--- src/rtl/pulse_indicator_driver_pkg.sv ---
// Shared constants for the LED pulse indicator: state encoding, tick
// divider ratios and counter widths.
package pulse_indicator_driver_pkg;

  typedef enum logic [1:0] {
    IDLE = 2'd0,
    ON   = 2'd1,
    GAP  = 2'd2
  } state_t;

  // clk cycles per tick: 1 ms at 100 MHz on hardware, short in simulation
  localparam int DIV_HW  = 100000;
  localparam int DIV_SIM = 4;

  localparam int TICK_W = 8;   // holds up to 255 ticks per phase
  localparam int PRE_W  = 17;  // holds DIV_HW-1

endpackage

--- src/rtl/pulse_indicator_driver_tick_gen.sv ---
// Prescaler producing a one-cycle tick every DIV clocks. clr restarts the
// count so a phase that begins on a state change gets whole ticks only.
module tick_gen
  import pulse_indicator_driver_pkg::*;
#(
  parameter int sim = 0
) (
  input  logic clk,
  input  logic reset,
  input  logic clr,
  output logic tick
);

  localparam int DIV = (sim != 0) ? DIV_SIM : DIV_HW;
  localparam logic [PRE_W-1:0] PRE_LAST = PRE_W'(DIV - 1);

  logic [PRE_W-1:0] pre;

  assign tick = (pre == PRE_LAST);

  // count 0..DIV-1, wrap on the tick, restart on clear or reset
  always_ff @(posedge clk) begin
    if (!reset || clr || tick) pre <= '0;
    else                       pre <= pre + 1'b1;
  end

endmodule

--- src/rtl/pulse_indicator_driver.sv ---
// Turns single-cycle event strobes into fixed-length LED blinks separated
// by a fixed dark gap. Strobes arriving while a blink or gap is in progress
// are queued in a saturating counter and replayed one blink each.
module pulse_indicator_driver
  import pulse_indicator_driver_pkg::*;
#(
  parameter int sim       = 0,
  parameter int ON_TICKS  = 200,
  parameter int GAP_TICKS = 100,
  parameter int MAX_PEND  = 7
) (
  input  logic       clk,
  input  logic       reset,
  input  logic       PulseIn,
  output logic       LedOut,
  output logic       Busy,
  output logic [2:0] Pending,
  output logic       Dropped
);

  localparam logic [TICK_W-1:0] ON_LAST  = TICK_W'(ON_TICKS - 1);
  localparam logic [TICK_W-1:0] GAP_LAST = TICK_W'(GAP_TICKS - 1);
  localparam logic [2:0]        PEND_MAX = 3'(MAX_PEND);

  state_t            state, state_nxt;
  logic [2:0]        pend_nxt;
  logic              drop_nxt;
  logic              clr;
  logic              tick;
  logic [TICK_W-1:0] tcnt;

  tick_gen #(.sim(sim)) u_tick (
    .clk  (clk),
    .reset(reset),
    .clr  (clr),
    .tick (tick)
  );

  // ticks elapsed in the current phase; restarts with every state change
  always_ff @(posedge clk) begin
    if (!reset || clr) tcnt <= '0;
    else if (tick)     tcnt <= tcnt + 1'b1;
  end

  // next state, queue update and drop strobe
  always_comb begin
    state_nxt = state;
    pend_nxt  = Pending;
    drop_nxt  = 1'b0;
    case (state)
      IDLE: begin
        // a strobe from idle is shown directly, never queued
        if (PulseIn) state_nxt = ON;
      end
      ON: begin
        if (PulseIn) begin
          if (Pending == PEND_MAX) drop_nxt = 1'b1;
          else                     pend_nxt = Pending + 3'd1;
        end
        if (tick && tcnt == ON_LAST) state_nxt = GAP;
      end
      GAP: begin
        if (tick && tcnt == GAP_LAST) begin
          // end of gap: a queued event or a strobe right now starts the
          // next blink; a strobe here replaces the dequeue (net zero)
          if (Pending != 3'd0 || PulseIn) begin
            state_nxt = ON;
            if (Pending != 3'd0 && !PulseIn) pend_nxt = Pending - 3'd1;
          end else begin
            state_nxt = IDLE;
          end
        end else if (PulseIn) begin
          if (Pending == PEND_MAX) drop_nxt = 1'b1;
          else                     pend_nxt = Pending + 3'd1;
        end
      end
      default: state_nxt = IDLE;
    endcase
    clr = (state_nxt != state);
  end

  // state and registered outputs
  always_ff @(posedge clk) begin
    if (!reset) begin
      state   <= IDLE;
      LedOut  <= 1'b0;
      Busy    <= 1'b0;
      Pending <= 3'd0;
      Dropped <= 1'b0;
    end else begin
      state   <= state_nxt;
      LedOut  <= (state_nxt == ON);
      Busy    <= (state_nxt != IDLE);
      Pending <= pend_nxt;
      Dropped <= drop_nxt;
    end
  end

endmodule
--- config.mk ---
export PLATFORM = asap7
export DESIGN_NAME = pulse_indicator_driver
export DESIGN_NICKNAME = d
export VERILOG_FILES = /design/src/rtl/pulse_indicator_driver_pkg.sv /design/src/rtl/pulse_indicator_driver_tick_gen.sv /design/src/rtl/pulse_indicator_driver.sv
export SDC_FILE = /design/constraint.sdc
export NUM_CORES = 1
export LEC_CHECK = 0
export ABC_AREA = 1
export BUFFER_PORTS_ARGS = -buffer_cell BUFx2_ASAP7_75t_R
export CAP_MARGIN = 20
export CORE_UTILIZATION = 58
export CORNER = WC
export DETAILED_ROUTE_END_ITERATION = 10
export GPL_ROUTABILITY_DRIVEN = 0
export PLACE_DENSITY_LB_ADDON = 0.3
export SLEW_MARGIN = 20
export SYNTH_ARGS = -nofsm -noshare
export SYNTH_HDL_FRONTEND = slang
export SYNTH_SLANG_ARGS = --single-unit
--- constraint.sdc ---
# times in ps, capacitances in fF
create_clock -name clk -period 640 [get_ports clk]
set_clock_uncertainty 5 [all_clocks]
set_input_delay 128 -clock clk [delete_from_list [all_inputs] [get_ports clk]]
set_output_delay 128 -clock clk [all_outputs]
set_load 1 [all_outputs]
==> results of run 1 <==
## sequential cells by signal, indices dropped and copies added, names as in the netlist
signal / cells
Dropped: 1
Busy: 1
state: 1
LedOut: 1
Pending: 3
tcnt: 8
u_tick.pre: 17
## kinds of logic after synthesis
kind of cell,after synthesis
flip-flops,32
XOR/XNOR,18
AND/OR/NAND/NOR,118
buffers and inverters,41
AO/OA/AOI/OAI,32
## worst reg2reg max path, stage delays in order, from the launching register on
cell,delay (ps)
DFFHQNx1,125
NOR2x2,25
NAND2x1,19
NOR3x1,51
NAND3x2,37
AOI21x1,32
NOR2x2,42
NAND3x2,124
NOR2x1,48
## report_power, final
group          switching (W)  internal, W
Clock              0.0000151    0.0000106
Sequential       0.000000838    0.0000472
Combinational     0.00000595   0.00000333
Total              0.0000219    0.0000612
## through the flow
| stage | instance area, sq um | cells | setup WS (ps) | utilization, % | hold WS [ps] |
|---|---|---|---|---|---|
| after global routing | 33.3 | 304 | 96.3 | 65.0 | 76.6 |
| after CTS | 33.3 | 304 | 122 | 65.0 | 76.5 |
| after floorplan | 31.1 | 241 | 176 | - | 102 |
| after global placement | 32.7 | 297 | 135 | 63.9 | 104 |
| final | 33.3 | 304 | 124 | 65.0 | 77.3 |
| after detailed placement | 32.7 | 297 | 131 | 63.9 | 108 |
## cells in the mapped netlist
cell type  number  area (sq um)
AOI21x1         9          1.05
NAND3x1         6         0.962
NOR3x2          1         0.292
INVx2           1        0.0583
NOR2x2         16          2.33
OAI21x1         9          1.05
NAND3x2         5          1.46
OA211x2         1         0.117
AND3x1         11         0.962
AND2x2         10         0.875
DFFHQNx1       32          9.33
BUFx2           2         0.146
BUFx6f          1         0.146
OR3x1           6         0.525
AO21x1         12          1.05
XOR2x2         14          2.25
BUFx12f         1         0.262
XNOR2x2         4         0.642
NAND2x2         1         0.146
NAND2x1        16          1.40
INVx1          36          1.57
NOR2x1         39          3.41
OR4x1           2         0.204
OA21x2          1         0.102
NOR3x1          5         0.802
## final cells by class
class                   instances  area, sq um
well taps                      52         1.52
multi-input cells             168         19.6
flip-flops and latches         32         9.33
fillers                       255         17.9
inverters                      37         1.63
repair buffers                  8        0.583
clock buffers                   7        0.598
## worst max path at each step
stage                             start             end  slack, ps  depth (start not counted)
final                           tcnt[5]   u_tick.pre[3]        124                          8
after global routing      u_tick.pre[0]   u_tick.pre[4]         96                          8
after CTS                       tcnt[5]   u_tick.pre[3]        122                          8
after detailed placement        tcnt[5]   u_tick.pre[4]        131                          8
after global placement          tcnt[5]   u_tick.pre[6]        135                          8
after floorplan           u_tick.pre[0]  u_tick.pre[16]        176                         10
## layer usage
layer,vias up,wire [um],global-route usage [%]
M6,0,0,0
M2,954,170,14.4
M3,58,194,12.2
M4,11,25,2.16
M7,-,0,0
M1,768,-,-
M5,0,7,1.66
==> flow_metrics.py, run 1 <==
metrics = {
    "place": {
        "port_buffers": 8,
        "dpl.hpwl_um": 311,
    },
    "worst_setup_path": {
        "reg2reg_slack_ps": 124,
        "critical_path.top_delay_family": "simple AND/OR/NAND/NOR gates",
        "rr_endpoint": "u_tick.pre[3]",
        "critPathRequiredTime_ps": 703,
        "cp_cell_sequence": "NOR2x2, NAND2x1, NOR3x1, NAND3x2, AOI21x1, NOR2x2, NAND3x2, NOR2x1",
        "cp-start-kind": "register",
        "crit_buf_inv": 0,
        "cp_data_arrival_time_ps": 579,
        "r2r_cells": 8,
        "crit_path_end_kind": "register",
        "cp_slowest_stage_delay_ps": 125,
        "cp_max_fo": 17,
        "critical_path_class": "reg2reg",
        "cp_slowest_cell": "DFFHQNx1",
        "r2r-start": "tcnt[5]",
    },
    "routing": {
        "route.detailed.drc": 0,
        "drtAntennaViolNets": 0,
        "dr.pass1.iters": 3,
        "vias": 1791,
        "drt_wl_total_um": 398,
        "wl_per_cell_um": 1.31,
        "drt_first_iter_violations": 9,
        "vias_per_cell": 5.89,
    },
    "sta": {
        "rsz0062_at_grt": "no",
        "setup_viol": 0,
        "relSlewSlack_pct": 26.3,
        "min_period_over_period_pct": 80.6,
        "fmax_mhz": 1940,
        "drv_slew": 0,
        "timing_hold_violations_final": 0,
        "timing.setup.tns_ps": 0,
        "worstMarginPinSlew_ps": 236,
        "fin_crit_ps": 516,
    },
    "clock_tree": {
        "cts_resized": 0,
        "cts_made_buffers": 5,
        "root_buffer": "BUFx2",
        "cts_max_path_buffers": 2,
        "h-tree-depth": 2,
        "clkTransAtPathRegs_ps": 46,
        "cts_sinks": 32,
        "cts_setup_buffers": 0,
        "cts_tree": "built",
        "clk_latency_ps": 76,
        "hold_buffers": 0,
    },
    "hold_path": {
        "hold_path_depth": 3,
        "min_to": "Pending[0]",
        "min_from": "reset",
        "holdCritPathClass": "in2reg",
    },
    "floorplanning": {
        "core_area_sq_um": 51.2,
        "std_cell_rows": 26,
        "fp.dieW_um": 9.33,
        "die_area_sq_um": 87.0,
        "die_h_um": 9.33,
        "initial_core_util_pct": 60.9,
        "ios": 9,
    },
    "pwr": {
        "power_w": 0.0000835,
        "power.density_nw_per_um2": 2510,
        "p_leak_nw": 380,
        "ir_worst_vdd_uv": 654,
    },
    "logic_synthesis": {
        "ys_seq_area_share_pct": 30.0,
        "synth_cell_type_count": 25,
        "synth_comb_area_leader": "simple AND/OR/NAND/NOR gates",
        "avgSynthCellArea_sq_um": 0.129,
        "synth_nets": 244,
        "synth-xor-area-share_pct": 9.27,
        "synthSimpleGateAreaFrac_pct": 42.9,
        "synth_fa_ha_area_share_pct": 0,
        "syn_area_sq_um": 31.1,
        "ys_warn_count": 1,
        "ys_ff_latch": 32,
        "post_synth_inst_count": 241,
        "synth_compound_area_share_pct": 10.8,
    },
    "finish": {
        "layout_common_cells": "NOR2x1 (39), INVx1 (36), DFFHQNx1 (32), NOR2x2 (16), NAND2x1 (16)",
        "n_antenna_cell": 0,
        "fin_nets": 255,
        "mostFrequentLayoutCell": "NOR2x1",
        "final_layout_size_suffix_gt1_share_pct": 27.4,
        "area_growth_syn_to_layout_pct": 6.88,
    },
    "flow_run": {
        "maxCapViolations": 0,
    },
    "grt": {
        "grtUsageTotal_pct": 6.27,
        "grt_first_pass_wirelength_um": 720,
        "grt_pass1_vias": 1701,
        "grt_start_max_net_pins": 18,
        "overflow": 0,
    },
    "outcome": {
        "status": "finished clean",
    },
}
Note: power is estimated with default switching activity, not from simulation.
==> inputs of run 2 (changes only) <==
- ABC_AREA: 1 -> 0
- CORE_UTILIZATION: 58 -> 54
- clock period: 640 -> 435 ps (I/O delays scaled with it)
==> flow_metrics.py, run 2 <==
metrics = {
    "finish": {
        "regMostFlops": "u_tick.pre",
        "fin_nets": 244,
        "layout_common_cells": "BUFx2 (56), DFFHQNx1 (32), INVx1 (19), AND3x1 (16), OR3x1 (14)",
        "final_layout_size_suffix_gt1_share_pct": 46.9,
        "fin_cells": 289,
        "n_antenna_cell": 0,
        "seq_area_sq_um": 9.33,
        "multi_input_area_sq_um": 13.8,
        "area_growth_syn_to_layout_pct": 30.6,
        "mostFrequentLayoutCell": "BUFx2",
        "nFillCells": 219,
        "fin_util_pct": 71.9,
        "largest_reg_flops": 17,
        "top_regs": "u_tick.pre (17), tcnt (8), Pending (3)",
    },
    "logic_synthesis": {
        "synth_compound_area_share_pct": 8.20,
        "synth_nets": 180,
        "ys_seq_area_share_pct": 40.1,
        "synth_cell_type_count": 25,
        "syn_area_sq_um": 23.3,
        "yosysMostFrequentCell": "DFFHQNx1",
        "synth-xor-area-share_pct": 9.64,
        "post_synth_inst_count": 177,
        "synthSimpleGateAreaFrac_pct": 36.7,
        "ys_top_cells_by_count": "DFFHQNx1 (32), INVx1 (19), AND3x1 (16), OR3x1 (14), AND2x2 (12)",
        "synth_fa_ha_area_share_pct": 0,
        "yosys.area.top_type_share_pct": 40.1,
        "ys_ff_latch": 32,
        "yosysTopAreaCell": "DFFHQNx1",
        "netlist_top_cells_area": "DFFHQNx1 (40%), AND3x1 (6.0%), OR3x1 (5.3%)",
        "synth_top_flop_cell": "DFFHQNx1",
        "avgSynthCellArea_sq_um": 0.132,
        "ys_warn_count": 1,
        "synth_comb_area_leader": "simple AND/OR/NAND/NOR gates",
        "postSynth.asyncResetShare_pct": 0,
    },
    "floorplanning": {
        "core_area_sq_um": 42.3,
        "die_h_um": 8.57,
        "fp.dieW_um": 8.57,
        "initial_core_util_pct": 55.0,
        "ios": 9,
        "std_cell_rows": 24,
        "die_area_sq_um": 73.4,
    },
    "clock_tree": {
        "clkTransAtPathRegs_ps": 47,
        "h-tree-depth": 2,
        "cts_sinks": 32,
        "cts_made_buffers": 5,
        "clk_latency_ps": 76,
        "cts_tree": "built",
        "cts_max_path_buffers": 2,
        "hold_buffers": 0,
        "root_buffer": "BUFx2",
    },
    "place": {
        "dp_cells": 272,
        "port_buffers": 8,
        "preCtsSetupSlack_ps": -59.9,
        "dpl.hpwl_um": 306,
    },
    "sta": {
        "worstMarginPinSlew_ps": 80.3,
        "fmax_mhz": 2030,
        "timing_hold_violations_final": 0,
        "drv_slew": 0,
        "rsz0062_at_grt": "yes",
        "relSlewSlack_pct": 74.9,
        "hold_ws_ps": 49.4,
        "fin_crit_ps": 493,
        "setup_viol": 30,
        "min_period_over_period_pct": 113,
        "finalWorstSetupSlack_ps": -57.7,
    },
    "routing": {
        "m3_length_um": 236,
        "wl_m2_um": 165,
        "drt_first_iter_violations": 26,
        "route.detailed.drc": 0,
        "vias_per_cell": 6.35,
        "dr.pass1.iters": 2,
        "wl_m4_um": 31,
        "vias": 1836,
        "wl_per_cell_um": 1.55,
        "drtAntennaViolNets": 0,
        "drt_wl_total_um": 447,
    },
    "pwr": {
        "p_clk_share_pct": 31.8,
        "p_sw_w": 0.0000287,
        "p_sw_share_pct": 23.9,
        "ir_worst_vdd_uv": 987,
        "power.density_nw_per_um2": 3940,
        "p_int_w": 0.0000909,
        "power_w": 0.000120,
        "p_comb_share_pct": 9.9,
        "p_leak_nw": 423,
        "pwr-share-seq_pct": 58.3,
    },
    "worst_setup_path": {
        "cp_data_arrival_time_ps": 564,
        "critPathRequiredTime_ps": 507,
        "cp_max_fo": 7,
        "cp-start-kind": "register",
        "critical_path_class": "reg2reg",
        "crit_path_end_kind": "register",
    },
    "flow_run": {
        "maxCapViolations": 0,
    },
    "grt": {
        "grt_first_pass_wirelength_um": 750,
        "grtUsageTotal_pct": 7.85,
        "overflow": 0,
        "grt_pass1_vias": 1768,
        "grt_start_max_net_pins": 13,
    },
    "outcome": {
        "status": "finished with violations",
        "violations": "negative setup slack",
    },
    "hold_path": {
        "holdCritPathClass": "in2reg",
    },
}
[run 2: power by group through the flow]
stage                     Clock (W)  Combinational [W]  Sequential [W]
after floorplan                   0         0.00000906       0.0000732
after global placement            0          0.0000103       0.0000728
after detailed placement          0          0.0000105       0.0000729
after CTS                 0.0000386          0.0000113       0.0000699
after global routing      0.0000407          0.0000124       0.0000699
final                     0.0000382          0.0000119       0.0000699
[run 2: logic make-up (layout without fill, tap and decap cells)]
family,Yosys count,count (layout)
flip-flops,32,32
AND/OR/NAND/NOR,90,93
buffers and inverters,24,85
XOR/XNOR,14,14
AO/OA/AOI/OAI,17,17
[run 2: cell type report]
cell class / count / area share [%]
timing repair buffer: 59 / 14.8
sequential: 32 / 30.7
inverter: 19 / 2.73
clock buffer: 7 / 1.96
multi-input combinational: 124 / 45.2
tap: 48 / 4.60
[run 2: per-layer routing]
| layer | track usage, % | part of all wire [%] | up-vias |
|---|---|---|---|
| M1 | - | - | 748 |
| M2 | 15.5 | 37 | 986 |
| M3 | 16.9 | 53 | 89 |
| M4 | 2.47 | 6.9 | 13 |
| M5 | 2.93 | 2.9 | 0 |
| M6 | 0 | 0 | 0 |
| M7 | 0 | 0 | - |
[run 2: final timing paths]
check	to	slack (ps)	cells past startpoint	startpoint
hold reg to reg	Dropped	112	2	Pending[2]
setup reg to reg	tcnt[7]	-58	7	u_tick.pre[4]
setup / recovery	tcnt[7]	-58	7	u_tick.pre[4]
hold / removal	Dropped	49	2	PulseIn
[run 2: worst max-delay path, stage by stage, from the launching register on]
cell and delay, ps:
DFFHQNx1 89, OR5x1 81, BUFx3 36, BUFx2 31, OR5x1 84, AO221x2 74, AND3x4 55, AND2x2 37
[run 2: metrics by stage]
stage               cell area, sq um  TNS (ps)
global route                    30.4     -1633
global placement                28.6     -1134
CTS                             29.9     -1269
floorplan                       24.1     -1499
detailed placement              28.6     -1334
finish                          30.4     -1360
[run 2: repair_timing]
| action | CTS | global route |
|---|---|---|
| endpoints found under the setup margin | 29 | 30 |
| resized for setup | 8 | 2 |
| gates cloned | 2 | 1 |
| pin swaps | 10 | 8 |
| setup buffers | 4 | 3 |
==> inputs of run 3 (changes only) <==
- GPL_ROUTABILITY_DRIVEN: 0 -> unset
- SKIP_LAST_GASP: unset -> 1
==> flow_metrics.py, run 3 (synthesis results as in run 2) <==
metrics = {
    "routing": {
        "top_layer_used": "M5",
        "drt_wl_total_um": 435,
        "route.detailed.drc": 0,
        "m3_length_um": 232,
        "wl_m4_um": 28,
        "vias": 1802,
        "dr.pass1.iters": 3,
        "wl_m2_um": 160,
        "wl_per_cell_um": 1.52,
        "drt_first_iter_violations": 19,
        "vias_per_cell": 6.30,
        "drtAntennaViolNets": 0,
    },
    "worst_setup_path": {
        "cp_cell_sequence": "OR5x1, BUFx3, OR4x1, OR3x1, OR5x1, XNOR2x2, AND2x2",
        "cp_data_arrival_time_ps": 545,
        "crit_path_end_kind": "register",
        "crit_cells": 7,
        "cp_common_cell": "OR5x1",
        "cp_slowest_cell": "DFFHQNx1",
        "cp_slowest_stage_delay_ps": 89,
        "critical_path_class": "reg2reg",
        "r2r_cells": 7,
        "cp-start-kind": "register",
        "reg2reg_slack_ps": -57,
        "critical_path.top_delay_family": "simple AND/OR/NAND/NOR gates",
        "critPathRequiredTime_ps": 488,
        "cp_max_fo": 3,
        "crit_buf_inv": 1,
    },
    "finish": {
        "fin_nets": 241,
        "largest_reg_flops": 17,
        "multi_input_area_sq_um": 13.6,
        "n_antenna_cell": 0,
        "final_layout_size_suffix_gt1_share_pct": 45.8,
        "top_regs": "u_tick.pre (17), tcnt (8), Pending (3)",
        "layout_common_cells": "BUFx2 (54), DFFHQNx1 (32), INVx1 (19), AND3x1 (16), OR3x1 (14)",
        "nFillCells": 214,
        "mostFrequentLayoutCell": "BUFx2",
        "seq_area_sq_um": 9.33,
        "regMostFlops": "u_tick.pre",
        "area_growth_syn_to_layout_pct": 29.5,
    },
    "sta": {
        "finalWorstSetupSlack_ps": -57.4,
        "fin_crit_ps": 492,
        "fmax_mhz": 2030,
        "hold_ws_ps": 48.6,
        "drv_slew": 0,
        "setup_viol": 29,
        "rsz0062_at_grt": "yes",
        "min_period_over_period_pct": 113,
        "timing_hold_violations_final": 0,
        "relSlewSlack_pct": 74.9,
        "worstMarginPinSlew_ps": 80.2,
    },
    "outcome": {
        "status": "finished with violations",
        "violations": "negative setup slack",
    },
    "flow_run": {
        "maxCapViolations": 0,
    },
    "place": {
        "port_buffers": 8,
        "gp_congestion": 0.528,
        "dpl.hpwl_um": 306,
    },
    "clock_tree": {
        "clk_latency_ps": 76,
        "hold_buffers": 0,
        "cts_max_path_buffers": 2,
        "h-tree-depth": 2,
        "cts_sinks": 32,
        "cts_made_buffers": 5,
        "cts_tree": "built",
        "clkTransAtPathRegs_ps": 47,
        "root_buffer": "BUFx2",
    },
    "floorplanning": {
        "die_area_sq_um": 73.4,
        "core_area_sq_um": 42.3,
        "std_cell_rows": 24,
        "die_h_um": 8.57,
        "initial_core_util_pct": 55.0,
        "fp.dieW_um": 8.57,
        "ios": 9,
    },
    "grt": {
        "grt_pass1_vias": 1768,
        "overflow": 0,
        "grt_first_pass_wirelength_um": 750,
        "grt_start_max_net_pins": 13,
        "grtUsageTotal_pct": 7.85,
    },
    "hold_path": {
        "hold_path_depth": 2,
        "holdCritPathClass": "in2reg",
    },
    "pwr": {
        "p_leak_nw": 418,
        "ir_worst_vdd_uv": 968,
        "power_w": 0.000120,
        "power.density_nw_per_um2": 3970,
    },
}
run 3: cell types whose count changed in the layout (fill, tap and decap cells not counted), sizes merged:
cell,before,now
BUF,66,64
AND3,20,19
run 3: power by group:
part	total (W)	leakage [nW]	switching [W]	internal (W)
Clock	0.0000383	8.49	0.0000226	0.0000157
Combinational	0.0000115	328	0.00000538	0.00000584
Sequential	0.0000699	81.9	0.000000654	0.0000692
Total	0.000120	418	0.0000286	0.0000907
run 3: path summary, 6_finish.rpt:
path | startpoint | to
worst max-delay path | u_tick.pre[4] | tcnt[7]
worst min-delay path | reset | Pending[2]
worst max register to register | u_tick.pre[4] | tcnt[7]
worst min register to register | Pending[2] | Dropped
run 3: through the flow:
step,TNS [ps],instances,setup slack (ps),util [%],area (sq um)
after floorplan,-1499,177,-95.3,-,24.1
after global placement,-1134,272,-49.5,67.6,28.6
after detailed placement,-1334,272,-59.9,67.6,28.6
after CTS,-1272,285,-55.8,70.7,29.9
after global routing,-1702,286,-69.0,71.2,30.2
final,-1385,286,-57.4,71.2,30.2
run 3: repair_timing:
action | in CTS | in global routing
setup endpoints to repair | 29 | 30
resized for setup | 8 | 3
pin swaps | 9 | 6
cloned | 2 | 0
endpoints found under the hold margin | 0 | 0
setup buffers | 4 | 1
run 3: metal layers:
metal / global-route usage [%] / vias up
M1: - / 740
M2: 15.5 / 979
M3: 16.9 / 69
M4: 2.47 / 14
M5: 2.93 / 0
M6: 0 / 0
M7: 0 / -
run 3: final cells by class:
type                            count  share of cell area, %
Timing Repair Buffer               57                   14.5
Clock buffer                        7                   1.98
Sequential cell                    32                   30.9
Inverter                           19                   2.75
Multi-Input combinational cell    123                   45.2
Tap cell                           48                   4.64
